--- src/rtl/dmem_port_arbiter.sv ---
// dmem_port_arbiter: two-port round-robin arbiter in front of a single-port data memory.
// Optional macro DMEM_ARB_STATS_EN adds saturating per-port completed-transfer counters.
`default_nettype none

module dmem_port_arbiter #(
  parameter int AW      = 6,
  parameter int DW      = 32,
  parameter int MEM_LAT = 1
) (
  input  logic          clock,
  input  logic          reset,
  input  logic          r0_req,
  input  logic          r0_we,
  input  logic [AW-1:0] r0_addr,
  input  logic [DW-1:0] r0_wdata,
  output logic          r0_gnt,
  output logic          r0_done,
  output logic [DW-1:0] r0_rdata,
  input  logic          r1_req,
  input  logic          r1_we,
  input  logic [AW-1:0] r1_addr,
  input  logic [DW-1:0] r1_wdata,
  output logic          r1_gnt,
  output logic          r1_done,
  output logic [DW-1:0] r1_rdata,
  output logic [AW-1:0] mem_addr,
  output logic          mem_we,
  output logic          mem_re,
  output logic [DW-1:0] mem_wdata,
  input  logic [DW-1:0] mem_rdata,
  output logic          busy,
  output logic [15:0]   stat0_cnt,
  output logic [15:0]   stat1_cnt
);

  if (MEM_LAT < 1 || MEM_LAT > 15) begin : g_bad_lat
    $error("dmem_port_arbiter: MEM_LAT must be in 1..15");
  end

  typedef enum logic [1:0] {
    S_IDLE   = 2'd0,
    S_ACCESS = 2'd1,
    S_DONE   = 2'd2
  } state_t;

  localparam logic [3:0] LAT_INIT = 4'(MEM_LAT - 1);

  state_t        state_q, state_d;
  logic          owner_q, owner_d;
  logic          last_q, last_d;
  logic [3:0]    lat_q, lat_d;
  logic [AW-1:0] addr_q, addr_d;
  logic [DW-1:0] wdata_q, wdata_d;
  logic          we_q, we_d;
  logic          re_q, re_d;
  logic [DW-1:0] rdata0_q, rdata0_d;
  logic [DW-1:0] rdata1_q, rdata1_d;
  logic          sel;

  always_ff @(posedge clock or negedge reset) begin
    if (!reset) begin
      state_q  <= S_IDLE;
      owner_q  <= 1'b0;
      last_q   <= 1'b1;
      lat_q    <= 4'd0;
      addr_q   <= '0;
      wdata_q  <= '0;
      we_q     <= 1'b0;
      re_q     <= 1'b0;
      rdata0_q <= '0;
      rdata1_q <= '0;
    end else begin
      state_q  <= state_d;
      owner_q  <= owner_d;
      last_q   <= last_d;
      lat_q    <= lat_d;
      addr_q   <= addr_d;
      wdata_q  <= wdata_d;
      we_q     <= we_d;
      re_q     <= re_d;
      rdata0_q <= rdata0_d;
      rdata1_q <= rdata1_d;
    end
  end

  always_comb begin
    state_d  = state_q;
    owner_d  = owner_q;
    last_d   = last_q;
    lat_d    = lat_q;
    addr_d   = addr_q;
    wdata_d  = wdata_q;
    we_d     = we_q;
    re_d     = re_q;
    rdata0_d = rdata0_q;
    rdata1_d = rdata1_q;
    sel      = 1'b0;
    case (state_q)
      S_IDLE: begin
        if (r0_req || r1_req) begin
          // On a tie the port that did not finish last goes next.
          sel     = (r0_req && r1_req) ? ~last_q : r1_req;
          owner_d = sel;
          addr_d  = sel ? r1_addr : r0_addr;
          wdata_d = sel ? r1_wdata : r0_wdata;
          we_d    = sel ? r1_we : r0_we;
          re_d    = sel ? ~r1_we : ~r0_we;
          lat_d   = LAT_INIT;
          state_d = S_ACCESS;
        end
      end
      S_ACCESS: begin
        if (lat_q == 4'd0) begin
          if (re_q) begin
            if (owner_q) rdata1_d = mem_rdata;
            else         rdata0_d = mem_rdata;
          end
          we_d    = 1'b0;
          re_d    = 1'b0;
          last_d  = owner_q;
          state_d = S_DONE;
        end else begin
          lat_d = lat_q - 4'd1;
        end
      end
      S_DONE:  state_d = S_IDLE;
      default: state_d = S_IDLE;
    endcase
  end

  assign busy      = (state_q != S_IDLE);
  assign r0_gnt    = busy && !owner_q;
  assign r1_gnt    = busy && owner_q;
  assign r0_done   = (state_q == S_DONE) && !owner_q;
  assign r1_done   = (state_q == S_DONE) && owner_q;
  assign r0_rdata  = rdata0_q;
  assign r1_rdata  = rdata1_q;
  assign mem_addr  = addr_q;
  assign mem_wdata = wdata_q;
  assign mem_we    = we_q;
  assign mem_re    = re_q;

`ifdef DMEM_ARB_STATS_EN
  logic [15:0] stat0_q, stat1_q;

  always_ff @(posedge clock or negedge reset) begin
    if (!reset) begin
      stat0_q <= 16'd0;
      stat1_q <= 16'd0;
    end else if (state_q == S_DONE) begin
      if (!owner_q) begin
        if (stat0_q != 16'hFFFF) stat0_q <= stat0_q + 16'd1;
      end else begin
        if (stat1_q != 16'hFFFF) stat1_q <= stat1_q + 16'd1;
      end
    end
  end

  assign stat0_cnt = stat0_q;
  assign stat1_cnt = stat1_q;
`else
  assign stat0_cnt = 16'd0;
  assign stat1_cnt = 16'd0;
`endif

endmodule

`default_nettype wire

--- config.mk ---
export PLATFORM = ihp-sg13g2
export DESIGN_NAME = dmem_port_arbiter
export DESIGN_NICKNAME = d
export VERILOG_FILES = /design/src/rtl/dmem_port_arbiter.sv
export SDC_FILE = /design/constraint.sdc
export NUM_CORES = 1
export LEC_CHECK = 0
export ABC_AREA = 1
export BUFFER_PORTS_ARGS = -buffer_cell sg13g2_buf_2
export CAP_MARGIN = 30
export CORE_MARGIN = 24
export CORE_UTILIZATION = 53
export CTS_CLUSTER_DIAMETER = 30
export DETAILED_ROUTE_END_ITERATION = 6
export MAX_ROUTING_LAYER = Metal4
export PLACE_DENSITY = 0.88
export SYNTH_ARGS = -nofsm -noshare
export SYNTH_HDL_FRONTEND = slang
export SYNTH_SLANG_ARGS = --single-unit
export TNS_END_PERCENT = 20
--- constraint.sdc ---
create_clock -name clock -period 2.5 [get_ports clock]
set_input_delay 0.25 -clock clock [delete_from_list [all_inputs] [get_ports clock]]
set_output_delay 0.25 -clock clock [all_outputs]
set_load 0.01 [all_outputs]
==> results by group, run 1 <==
Status
  – Status: finished, violations left
  – Failing checks: max-fanout violations

CTS
  – Clock tree from TritonCTS: built
  – # resized after CTS: 0
  – Clk pin slew, worst setup/hold paths: about 0.040 ns
  – Clock sink count: 112
  – Post-CTS Hold Buffers: 0
  – CTS H-tree lvls: 4
  – Clk Latency, worst-skew pair: roughly 0.33 ns
  – Cell chosen for the clock root: sg13g2_buf_4
  – Number of buffers created by CTS: 17
  – Count of buffers added by post-CTS timing repair for setup: 0
  – Deepest clock path buffer count: 2

Layout
  – Area of all placed cells without fillers: about 0.012 mm2
  – Share of final-layout standard cells stronger than drive strength 1: 0.292
  – Count of filler cells inserted in the layout: ~790
  – Synth-to-Final Area Change: 25.1%
  – Diodes inserted: 0
  – Combined area of the multi-input logic cells: between 0.003 and 0.004 mm2
  – Area taken by flip-flops and latches: roughly 0.0055 mm2
  – Final net count: roughly 1,000

Min path
  – Type of the tightest min-delay check: input port to flip-flop
  – Min-Delay Endpoint: r1_rdata[2]
  – Worst Hold Path Cells: 3
  – Worst Min Path Start: mem_rdata[2]

Synth
  – Number of unique standard cell types used by synthesis: 22
  – Predominant post-synthesis flop cell: sg13g2_dfrbpq_1
  – Synth Warn #: 1
  – Number of register bits inferred by synthesis: roughly 110
  – Syn Std Cell Area: 0.00949 mm2
  – Portion of the post-synthesis area used by sequential elements: 0.578
  – Average cell area after synthesis: ~16 um2
  – Post-synthesis cell type with the largest combined area: sg13g2_dfrbpq_1
  – Most instantiated library cell after synthesis: sg13g2_nand2_1
  – Post-Syn Instances: a little under 600
  – Top cell types by occurrence after synthesis: 186 x sg13g2_nand2_1, 112 x sg13g2_dfrbpq_1, 76 x sg13g2_a21oi_1, 72 x sg13g2_nand3_1, 42 x sg13g2_nor2_1
  – Area share of the largest cell type after synthesis: 0.578
  – Main area contributors after synthesis: sg13g2_dfrbpq_1 58%, sg13g2_nand2_1 14%, sg13g2_a21oi_1 7.3%

Placed design
  – Count of input and output buffers: ~220
  – Instance area after placement: approximately 0.011 mm2
  – DP Wirelength: 21,400 um
  – Placer congestion estimate: 0.787

Setup path
  – Startpoint type of the worst setup path: flip-flop
  – Largest fanout on the critical path: 8
  – Startpoint of the worst-slack reg-to-reg timing path: state_q[0]
  – Endpoint of the lowest-slack register-to-register path: mem_wdata[14]
  – Critical path required time: 2.71 ns
  – Worst r2r path cells: 9
  – WS Path Type: flip-flop to flip-flop
  – Kind of capture point of the worst setup path: flip-flop
  – Arrival time at the worst endpoint: ~1.7 ns
  – Worst R2R Setup Slack: a little over 1 ns

Global routing
  – Number of global-route vias before repair: just over 5,000
  – Antenna violations before repair: 0
  – First-pass GRT wire length: about 38,000 um
  – Overall track demand over capacity in global routing: 0.141
  – Global route overflow: 0
  – Pin count of the biggest net entering global routing: 17

Detailed routing
  – Routed WL: between 20,000 and 30,000 um
  – Final routed DRC violation total: 0
  – Antenna-violating nets left: 0
  – Per-cell via count in the routed design: 5.72
  – DRC marker count from the first detailed-route iteration: between 300 and 400
  – Wire length on Metal2: 12,100 um
  – Detailed-router iteration count before antenna repair: 4
  – Wire length per cell: approximately 30 um
  – Metal4 wire length: approximately 450 um
  – Metal3 routed wirelength: about 13,000 um
  – Number of vias in the routed layout: just under 5,000

STA
  – Slew @ Worst Pin: 0.487 ns
  – Clock skew: roughly 0.0054 ns
  – Minimum clock period after layout: 1.49 ns
  – Final-report max-slew violation count: 0
  – Worst max-slew margin expressed relative to the limit: 0.806
  – Setup TNS: 0 ns
  – Final number of hold-violating endpoints: 0
  – Final Setup Violations: 0
  – Achievable frequency: 669 MHz
  – Number of max-fanout violations in the final report: 1
  – Final critical-path share of the clock period: 0.598
  – RSZ-0062 raised after global routing: no

Floorplan
  – # rows: 34
  – Initial Util: 0.554
  – Die boundary width: 182 um
  – Number of top-level pins: ~260
  – Tap cell count: 0
  – Die area: roughly 0.033 mm2
  – Floorplan Core Area: 0.0171 mm2
  – Floorplan die height: between 150 and 200 um

Run
  – Number of maximum-capacitance violations: 0

Power and ir drop
  – P per Cell Area: just under 600 mW/mm2
  – Leakage dissipation: 413 nW
  – VDD IR-drop max: 10.6 mV
[metrics by stage]
stage	utilization	cells	worst slack [ns]	total power, W	hold slack (ns)
2_1_floorplan	-	621	1.59	0.00501	0.281
5_1_grt	0.692	855	0.838	0.00730	0.0659
4_1_cts	0.692	855	1.02	0.00694	0.0787
3_5_place_dp	0.670	838	1.04	0.00605	0.278
3_3_place_gp	0.670	838	1.13	0.00595	0.275
6_report	0.692	855	1.01	0.00694	0.0941
[how the worst max path moves through the flow]
| stage | cells after the start | slack (ns) | startpoint | to |
|---|---|---|---|---|
| after floorplan | 8 | 1.59 | lat_q[0] | r0_rdata[0] |
| after global placement | 7 | 1.13 | state_q[0] | r1_rdata[4] |
| after detailed placement | 9 | 1.04 | state_q[0] | mem_wdata[10] |
| after CTS | 9 | 1.02 | state_q[0] | mem_wdata[9] |
| after global routing | 9 | 0.84 | state_q[0] | mem_wdata[6] |
| final | 9 | 1.01 | state_q[0] | mem_wdata[14] |
[layout make-up]
class,count,area share
clock buffers,17,0.0330
multi-input cells,393,0.268
flip-flops and latches,112,0.462
tie cells,32,0.0196
inverters,13,0.00688
repair buffers,288,0.210
[state kept, by name, summed over array words and instances (netlist names)]
register,count
mem_wdata,32
r0_rdata,32
r1_rdata,32
mem_addr,6
lat_q,4
state_q,2
last_q,1
mem_re,1
mem_we,1
owner_q,1
[critical path: stages, from the launching register on]
cell             delay [ns]
sg13g2_dfrbpq_1        0.22
sg13g2_nor2_2          0.12
sg13g2_inv_2           0.06
sg13g2_nor2_1          0.26
sg13g2_inv_4           0.09
sg13g2_buf_1           0.13
sg13g2_buf_1           0.15
sg13g2_buf_1           0.17
sg13g2_a21oi_1         0.09
sg13g2_a21oi_1         0.08
[layout by cell type (no fill, tap or decap), drive strengths merged]
cell / instances
dfrbpq: 112
nand3: 72
nand2b: 1
tielo: 32
a21oi: 77
o21ai: 3
nor2: 46
inv: 13
nor3: 3
xnor2: 2
nand4: 3
nand2: 186
buf: 305
[kinds of logic after synthesis]
logic type,Yosys count,synth area share
flops,112,0.578
other cells,1,0.000764
simple gates,311,0.256
buf+inv,84,0.0856
compound gates,80,0.0770
xor+xnor,2,0.00306
[per-layer routing]
metal	track usage	vias to the layer above	part of all wire
Metal5	-	-	0
Metal4	0.000538	0	0.017
Metal3	0.178	116	0.51
Metal2	0.233	2300	0.48
Metal1	-	2475	-
[power by group]
part           switching [W]  internal (W)
registers           0.000323       0.00360
clock network       0.000406      0.000483
logic                0.00128      0.000852
Note: power is estimated with default switching activity, not from simulation.
==> run 2: changes to the inputs <==
- CORE_UTILIZATION: 53 -> 44
- PLACE_DENSITY: 0.88 -> 0.78
- clock period: 2.5 -> 1.3 ns (I/O delays scaled with it)
==> results by group, run 2 (synthesis results as in run 1) <==
Status
  – Status: finished, violations left
  – Failing checks: max-fanout violations

STA
  – Final number of hold-violating endpoints: 0
  – Clock skew: about 0.0095 ns
  – Final-report max-slew violation count: 0
  – Achievable frequency: slightly above 800 MHz
  – Post-route worst setup slack: around 0.070 ns
  – Final Setup Violations: 0
  – Final critical-path share of the clock period: 0.946
  – Setup TNS: 0 ns
  – Minimum clock period after layout: ~1.2 ns
  – RSZ-0062 raised after global routing: no
  – Worst max-slew margin expressed relative to the limit: 0.902
  – Number of max-fanout violations in the final report: 1
  – Slew @ Worst Pin: 0.246 ns

Global routing
  – First-pass GRT wire length: around 39,000 um
  – Antenna violations before repair: 0
  – Global route overflow: 0
  – Overall track demand over capacity in global routing: 0.126
  – Number of global-route vias before repair: between 5,000 and 6,000
  – Pin count of the biggest net entering global routing: 17

CTS
  – Clock tree from TritonCTS: built
  – Number of buffers created by CTS: 17
  – Cell chosen for the clock root: sg13g2_buf_8
  – Clk Latency, worst-skew pair: 0.30 ns
  – Clk pin slew, worst setup/hold paths: about 0.030 ns
  – Count of buffers added by post-CTS timing repair for setup: 0
  – CTS H-tree lvls: 4
  – Clock sink count: about 110
  – Deepest clock path buffer count: 2

Layout
  – Diodes inserted: 0
  – Commonest non-fill, non-tap cell in the layout: sg13g2_buf_2
  – Share of final-layout standard cells stronger than drive strength 1: 0.294
  – Area of all placed cells without fillers: approximately 0.013 mm2
  – Final net count: slightly above 1,000
  – Synth-to-Final Area Change: 36.1%
  – Highest-count cells in the layout ignoring fill and taps: 231 x sg13g2_buf_2, 186 x sg13g2_nand2_1, 112 x sg13g2_dfrbpq_1, 76 x sg13g2_a21oi_1, 72 x sg13g2_nand3_1

Detailed routing
  – Detailed-router iteration count before antenna repair: 4
  – Antenna-violating nets left: 0
  – Metal4 wire length: roughly 370 um
  – Routed WL: approximately 27,000 um
  – Final routed DRC violation total: 0
  – Per-cell via count in the routed design: ~5.5
  – Wire length on Metal2: 12,400 um
  – DRC marker count from the first detailed-route iteration: between 200 and 300
  – Metal3 routed wirelength: 14,100 um
  – Wire length per cell: between 20 and 30 um
  – Number of vias in the routed layout: 4,983

Floorplan
  – Number of top-level pins: 255
  – Initial Util: 0.450
  – Die area: roughly 0.038 mm2
  – Floorplan die height: 195 um
  – Die boundary width: 195 um
  – Tap cell count: 0
  – # rows: 38
  – Floorplan Core Area: approximately 0.021 mm2

Setup path
  – Kind of capture point of the worst setup path: flip-flop
  – Arrival time at the worst endpoint: 1.41 ns
  – Startpoint of the worst-slack reg-to-reg timing path: lat_q[0]
  – Worst r2r path cells: 7
  – Critical path required time: about 1.5 ns
  – Endpoint of the lowest-slack register-to-register path: r0_rdata[0]
  – Largest fanout on the critical path: 8
  – WS Path Type: flip-flop to flip-flop
  – Worst R2R Setup Slack: 0.07 ns
  – Startpoint type of the worst setup path: flip-flop

Min path
  – Worst Hold Path Cells: 3
  – Type of the tightest min-delay check: input port to flip-flop
  – Worst Min Path Start: r1_wdata[23]
  – Min-Delay Endpoint: mem_wdata[23]

Placed design
  – Instance area after placement: ~0.012 mm2
  – DP Wirelength: 21,000 um
  – Placer congestion estimate: 0.789
  – Placement-stage worst setup slack: 0.109 ns
  – Count of input and output buffers: 222

Power and ir drop
  – VDD IR-drop max: 16.3 mV
  – P per Cell Area: about 1100 mW/mm2
  – Leakage dissipation: 616 nW
  – Power after layout: approximately 0.015 W

Run
  – Number of maximum-capacitance violations: 0
run 2: changes by cell type in the layout (fill, tap and decap cells not counted), sizes merged:
cell         delta
buf            +19
dlygate4sd3    +28
run 2: layer usage:
| layer | track usage | vias up | share of wire |
|---|---|---|---|
| Metal5 | - | - | 0 |
| Metal4 | 0 | 0 | 0.014 |
| Metal3 | 0.170 | 87 | 0.52 |
| Metal2 | 0.195 | 2324 | 0.46 |
| Metal1 | - | 2572 | - |
run 2: worst max path at each step:
stage	slack [ns]	depth (start not counted)	to	start
global placement	0.18	7	r1_rdata[0]	lat_q[0]
global route	0.005	7	r1_rdata[8]	lat_q[0]
detailed placement	0.11	7	mem_wdata[27]	state_q[0]
finish	0.07	7	r0_rdata[0]	lat_q[0]
floorplan	0.39	8	r0_rdata[0]	lat_q[0]
CTS	0.11	7	r0_rdata[0]	lat_q[0]
run 2: cell type report:
class                           count  area, um2
Fill cell                        1044       8180
Sequential cell                   112       5490
Multi-Input combinational cell    393       3190
Timing Repair Buffer              335       3180
Clock buffer                       17        749
Tie cell                           32        232
Inverter                           13       81.6
run 2: timing repair:
| item | 4_1_cts | 5_1_grt |
|---|---|---|
| resized for setup | 0 | 2 |
| hold endpoints to repair | 18 | 14 |
| setup endpoints to repair | 0 | 7 |
| hold buffers | 17 | 11 |
run 2: power by group:
group | internal, W | switching, W
sequential | 0.00693 | 0.000616
clock | 0.00184 | 0.000961
combinational | 0.00182 | 0.00252
run 2: metrics by stage:
stage               instances  hold WS [ns]   util
finish                    902        0.0136  0.612
global route              902       0.00123  0.612
CTS                       891      0.000608  0.604
detailed placement        857         0.279  0.555
global placement          857         0.274  0.555
floorplan                 621         0.227      -
run 2: worst max-delay path, stage by stage (launching register included):
cell             delay [ns]
sg13g2_dfrbpq_1        0.22
sg13g2_nor2_2          0.09
sg13g2_nand3_1         0.12
sg13g2_nor2_2          0.18
sg13g2_buf_8           0.13
sg13g2_buf_1           0.15
sg13g2_nand3_1         0.13
sg13g2_nand2_1         0.07
==> run 3: changes to the inputs <==
- CORE_UTILIZATION: 44 -> 53
- PLACE_DENSITY: 0.78 -> 0.88
- clock period: 1.3 -> 1.49 ns (I/O delays scaled with it)
==> results by group, run 3 (synthesis results as in run 1) <==
STA
  – Worst max-slew margin expressed relative to the limit: 0.905
  – RSZ-0062 raised after global routing: no
  – Final Setup Violations: 0
  – Final-report max-slew violation count: 0
  – Setup TNS: 0 ns
  – Slew @ Worst Pin: around 0.24 ns
  – Clock skew: about 0.012 ns
  – Number of max-fanout violations in the final report: 1
  – Minimum clock period after layout: approximately 1.3 ns
  – Final number of hold-violating endpoints: 0
  – Achievable frequency: 777 MHz
  – Final critical-path share of the clock period: 0.864

Layout
  – Diodes inserted: 0
  – Highest-count cells in the layout ignoring fill and taps: 225 x sg13g2_buf_2, 186 x sg13g2_nand2_1, 112 x sg13g2_dfrbpq_1, 81 x sg13g2_buf_1, 76 x sg13g2_a21oi_1
  – Count of filler cells inserted in the layout: between 600 and 700
  – Synth-to-Final Area Change: 38.1%
  – Final net count: roughly 1,100
  – Share of final-layout standard cells stronger than drive strength 1: 0.269
  – Commonest non-fill, non-tap cell in the layout: sg13g2_buf_2

CTS
  – Clk pin slew, worst setup/hold paths: approximately 0.040 ns
  – # resized after CTS: 0
  – Deepest clock path buffer count: 2
  – CTS H-tree lvls: 4
  – Cell chosen for the clock root: sg13g2_buf_4
  – Clock tree from TritonCTS: built
  – Number of buffers created by CTS: 17
  – Clock sink count: approximately 110
  – Clk Latency, worst-skew pair: approximately 0.33 ns

Setup path
  – Arrival time at the worst endpoint: ~1.5 ns
  – Critical path required time: around 1.7 ns
  – Startpoint type of the worst setup path: flip-flop
  – Biggest cell delay along the critical path: approximately 0.22 ns
  – Kind of capture point of the worst setup path: flip-flop
  – Buf+Inv Stages, Crit Path: 3
  – Largest fanout on the critical path: 8
  – Crit-path slowest cell: sg13g2_dfrbpq_1
  – Kind of cell adding the most delay to the critical path: buffers and inverters
  – Cells along the critical path: nor2_2, inv_2, nor2_1, buf_1, buf_1, nor2_1, a21oi_1
  – WS Path Type: flip-flop to flip-flop

Global routing
  – Pin count of the biggest net entering global routing: 17
  – First-pass GRT wire length: around 41,000 um
  – Number of global-route vias before repair: 5,515
  – Antenna violations before repair: 0
  – Global route overflow: 0
  – Overall track demand over capacity in global routing: 0.151

Power and ir drop
  – Leakage dissipation: ~370 nW
  – VDD IR-drop max: around 21 mV
  – P per Cell Area: a little over 900 mW/mm2
  – Power after layout: around 0.012 W

Placed design
  – Count of input and output buffers: 222
  – DP Wirelength: about 21,000 um
  – Placer congestion estimate: 0.770

Detailed routing
  – Metal4 wire length: around 1500 um
  – Antenna-violating nets left: 0
  – Per-cell via count in the routed design: around 5.9
  – Routed WL: 29,000 um
  – Detailed-router iteration count before antenna repair: 6
  – Wire length per cell: between 30 and 40 um
  – Final routed DRC violation total: 0
  – DRC marker count from the first detailed-route iteration: slightly below 500
  – Metal3 routed wirelength: about 14,000 um
  – Wire length on Metal2: ~14,000 um
  – Number of vias in the routed layout: about 5,500

Floorplan
  – # rows: 34
  – Die area: between 0.03 and 0.04 mm2
  – Initial Util: 0.554
  – Floorplan die height: roughly 180 um
  – Die boundary width: roughly 180 um
  – Tap cell count: 0
  – Number of top-level pins: about 260
  – Floorplan Core Area: approximately 0.017 mm2

Status
  – Failing checks: max-fanout violations
  – Status: finished, violations left

Min path
  – Type of the tightest min-delay check: input port to flip-flop

Run
  – Number of maximum-capacitance violations: 0
==> run 3: tightest hold or removal path, cell delays in order <==
cell and delay (ns):
sg13g2_buf_2 0.06, sg13g2_nand3_1 0.04, sg13g2_nand2_1 0.05
==> run 3: what timing repair did <==
action                                 4_1_cts  5_1_grt
endpoints found under the hold margin       60       22
hold buffers                                51       15
setup buffers                                0        0
==> run 3: where the power goes <==
group	internal [W]	switching [W]
Combinational	0.00157	0.00226
Sequential	0.00603	0.000561
Clock	0.000809	0.000670
==> run 3: layout make-up <==
cell class	count	area [um2]	area share
Sequential cell	112	5490	0.418
Timing Repair Buffer	373	3730	0.285
Multi-Input combinational cell	393	3190	0.243
Clock buffer	17	392	0.0299
Tie cell	32	232	0.0177
Inverter	13	81.6	0.00623
==> run 3: worst paths after layout <==
path                       slack (ns)          start  cells past startpoint            end
min in group asynchronous        0.10          reset                      1    r1_rdata[6]
max                              0.20     state_q[0]                      7  mem_wdata[27]
max reg2reg                      0.20     state_q[0]                      7  mem_wdata[27]
min reg2reg                      0.29   r1_rdata[14]                      2   r1_rdata[14]
max in group asynchronous        0.82          reset                      3   r0_rdata[29]
min                              0.01  mem_rdata[25]                      3   r1_rdata[25]
==> run 3: through the flow <==
stage / utilization / setup slack, ns / std cells / instance area [um2] / hold WS (ns)
5_1_grt: 0.764 / 0.0852 / 940 / 13100 / -0.00523
6_report: 0.764 / 0.203 / 940 / 13100 / 0.0115
2_1_floorplan: - / 0.581 / 621 / 9720 / 0.246
3_3_place_gp: 0.678 / 0.308 / 856 / 11600 / 0.274
4_1_cts: 0.750 / 0.223 / 925 / 12900 / 0.000518
3_5_place_dp: 0.679 / 0.235 / 857 / 11600 / 0.278
==> run 3: layer usage <==
layer   share of wire  vias to the layer above  global-route usage
Metal4          0.051                        0             0.00255
Metal2           0.48                     2623               0.260
Metal3           0.47                      247               0.182
Metal1              -                     2649                   -
Metal5              0                        -                   -
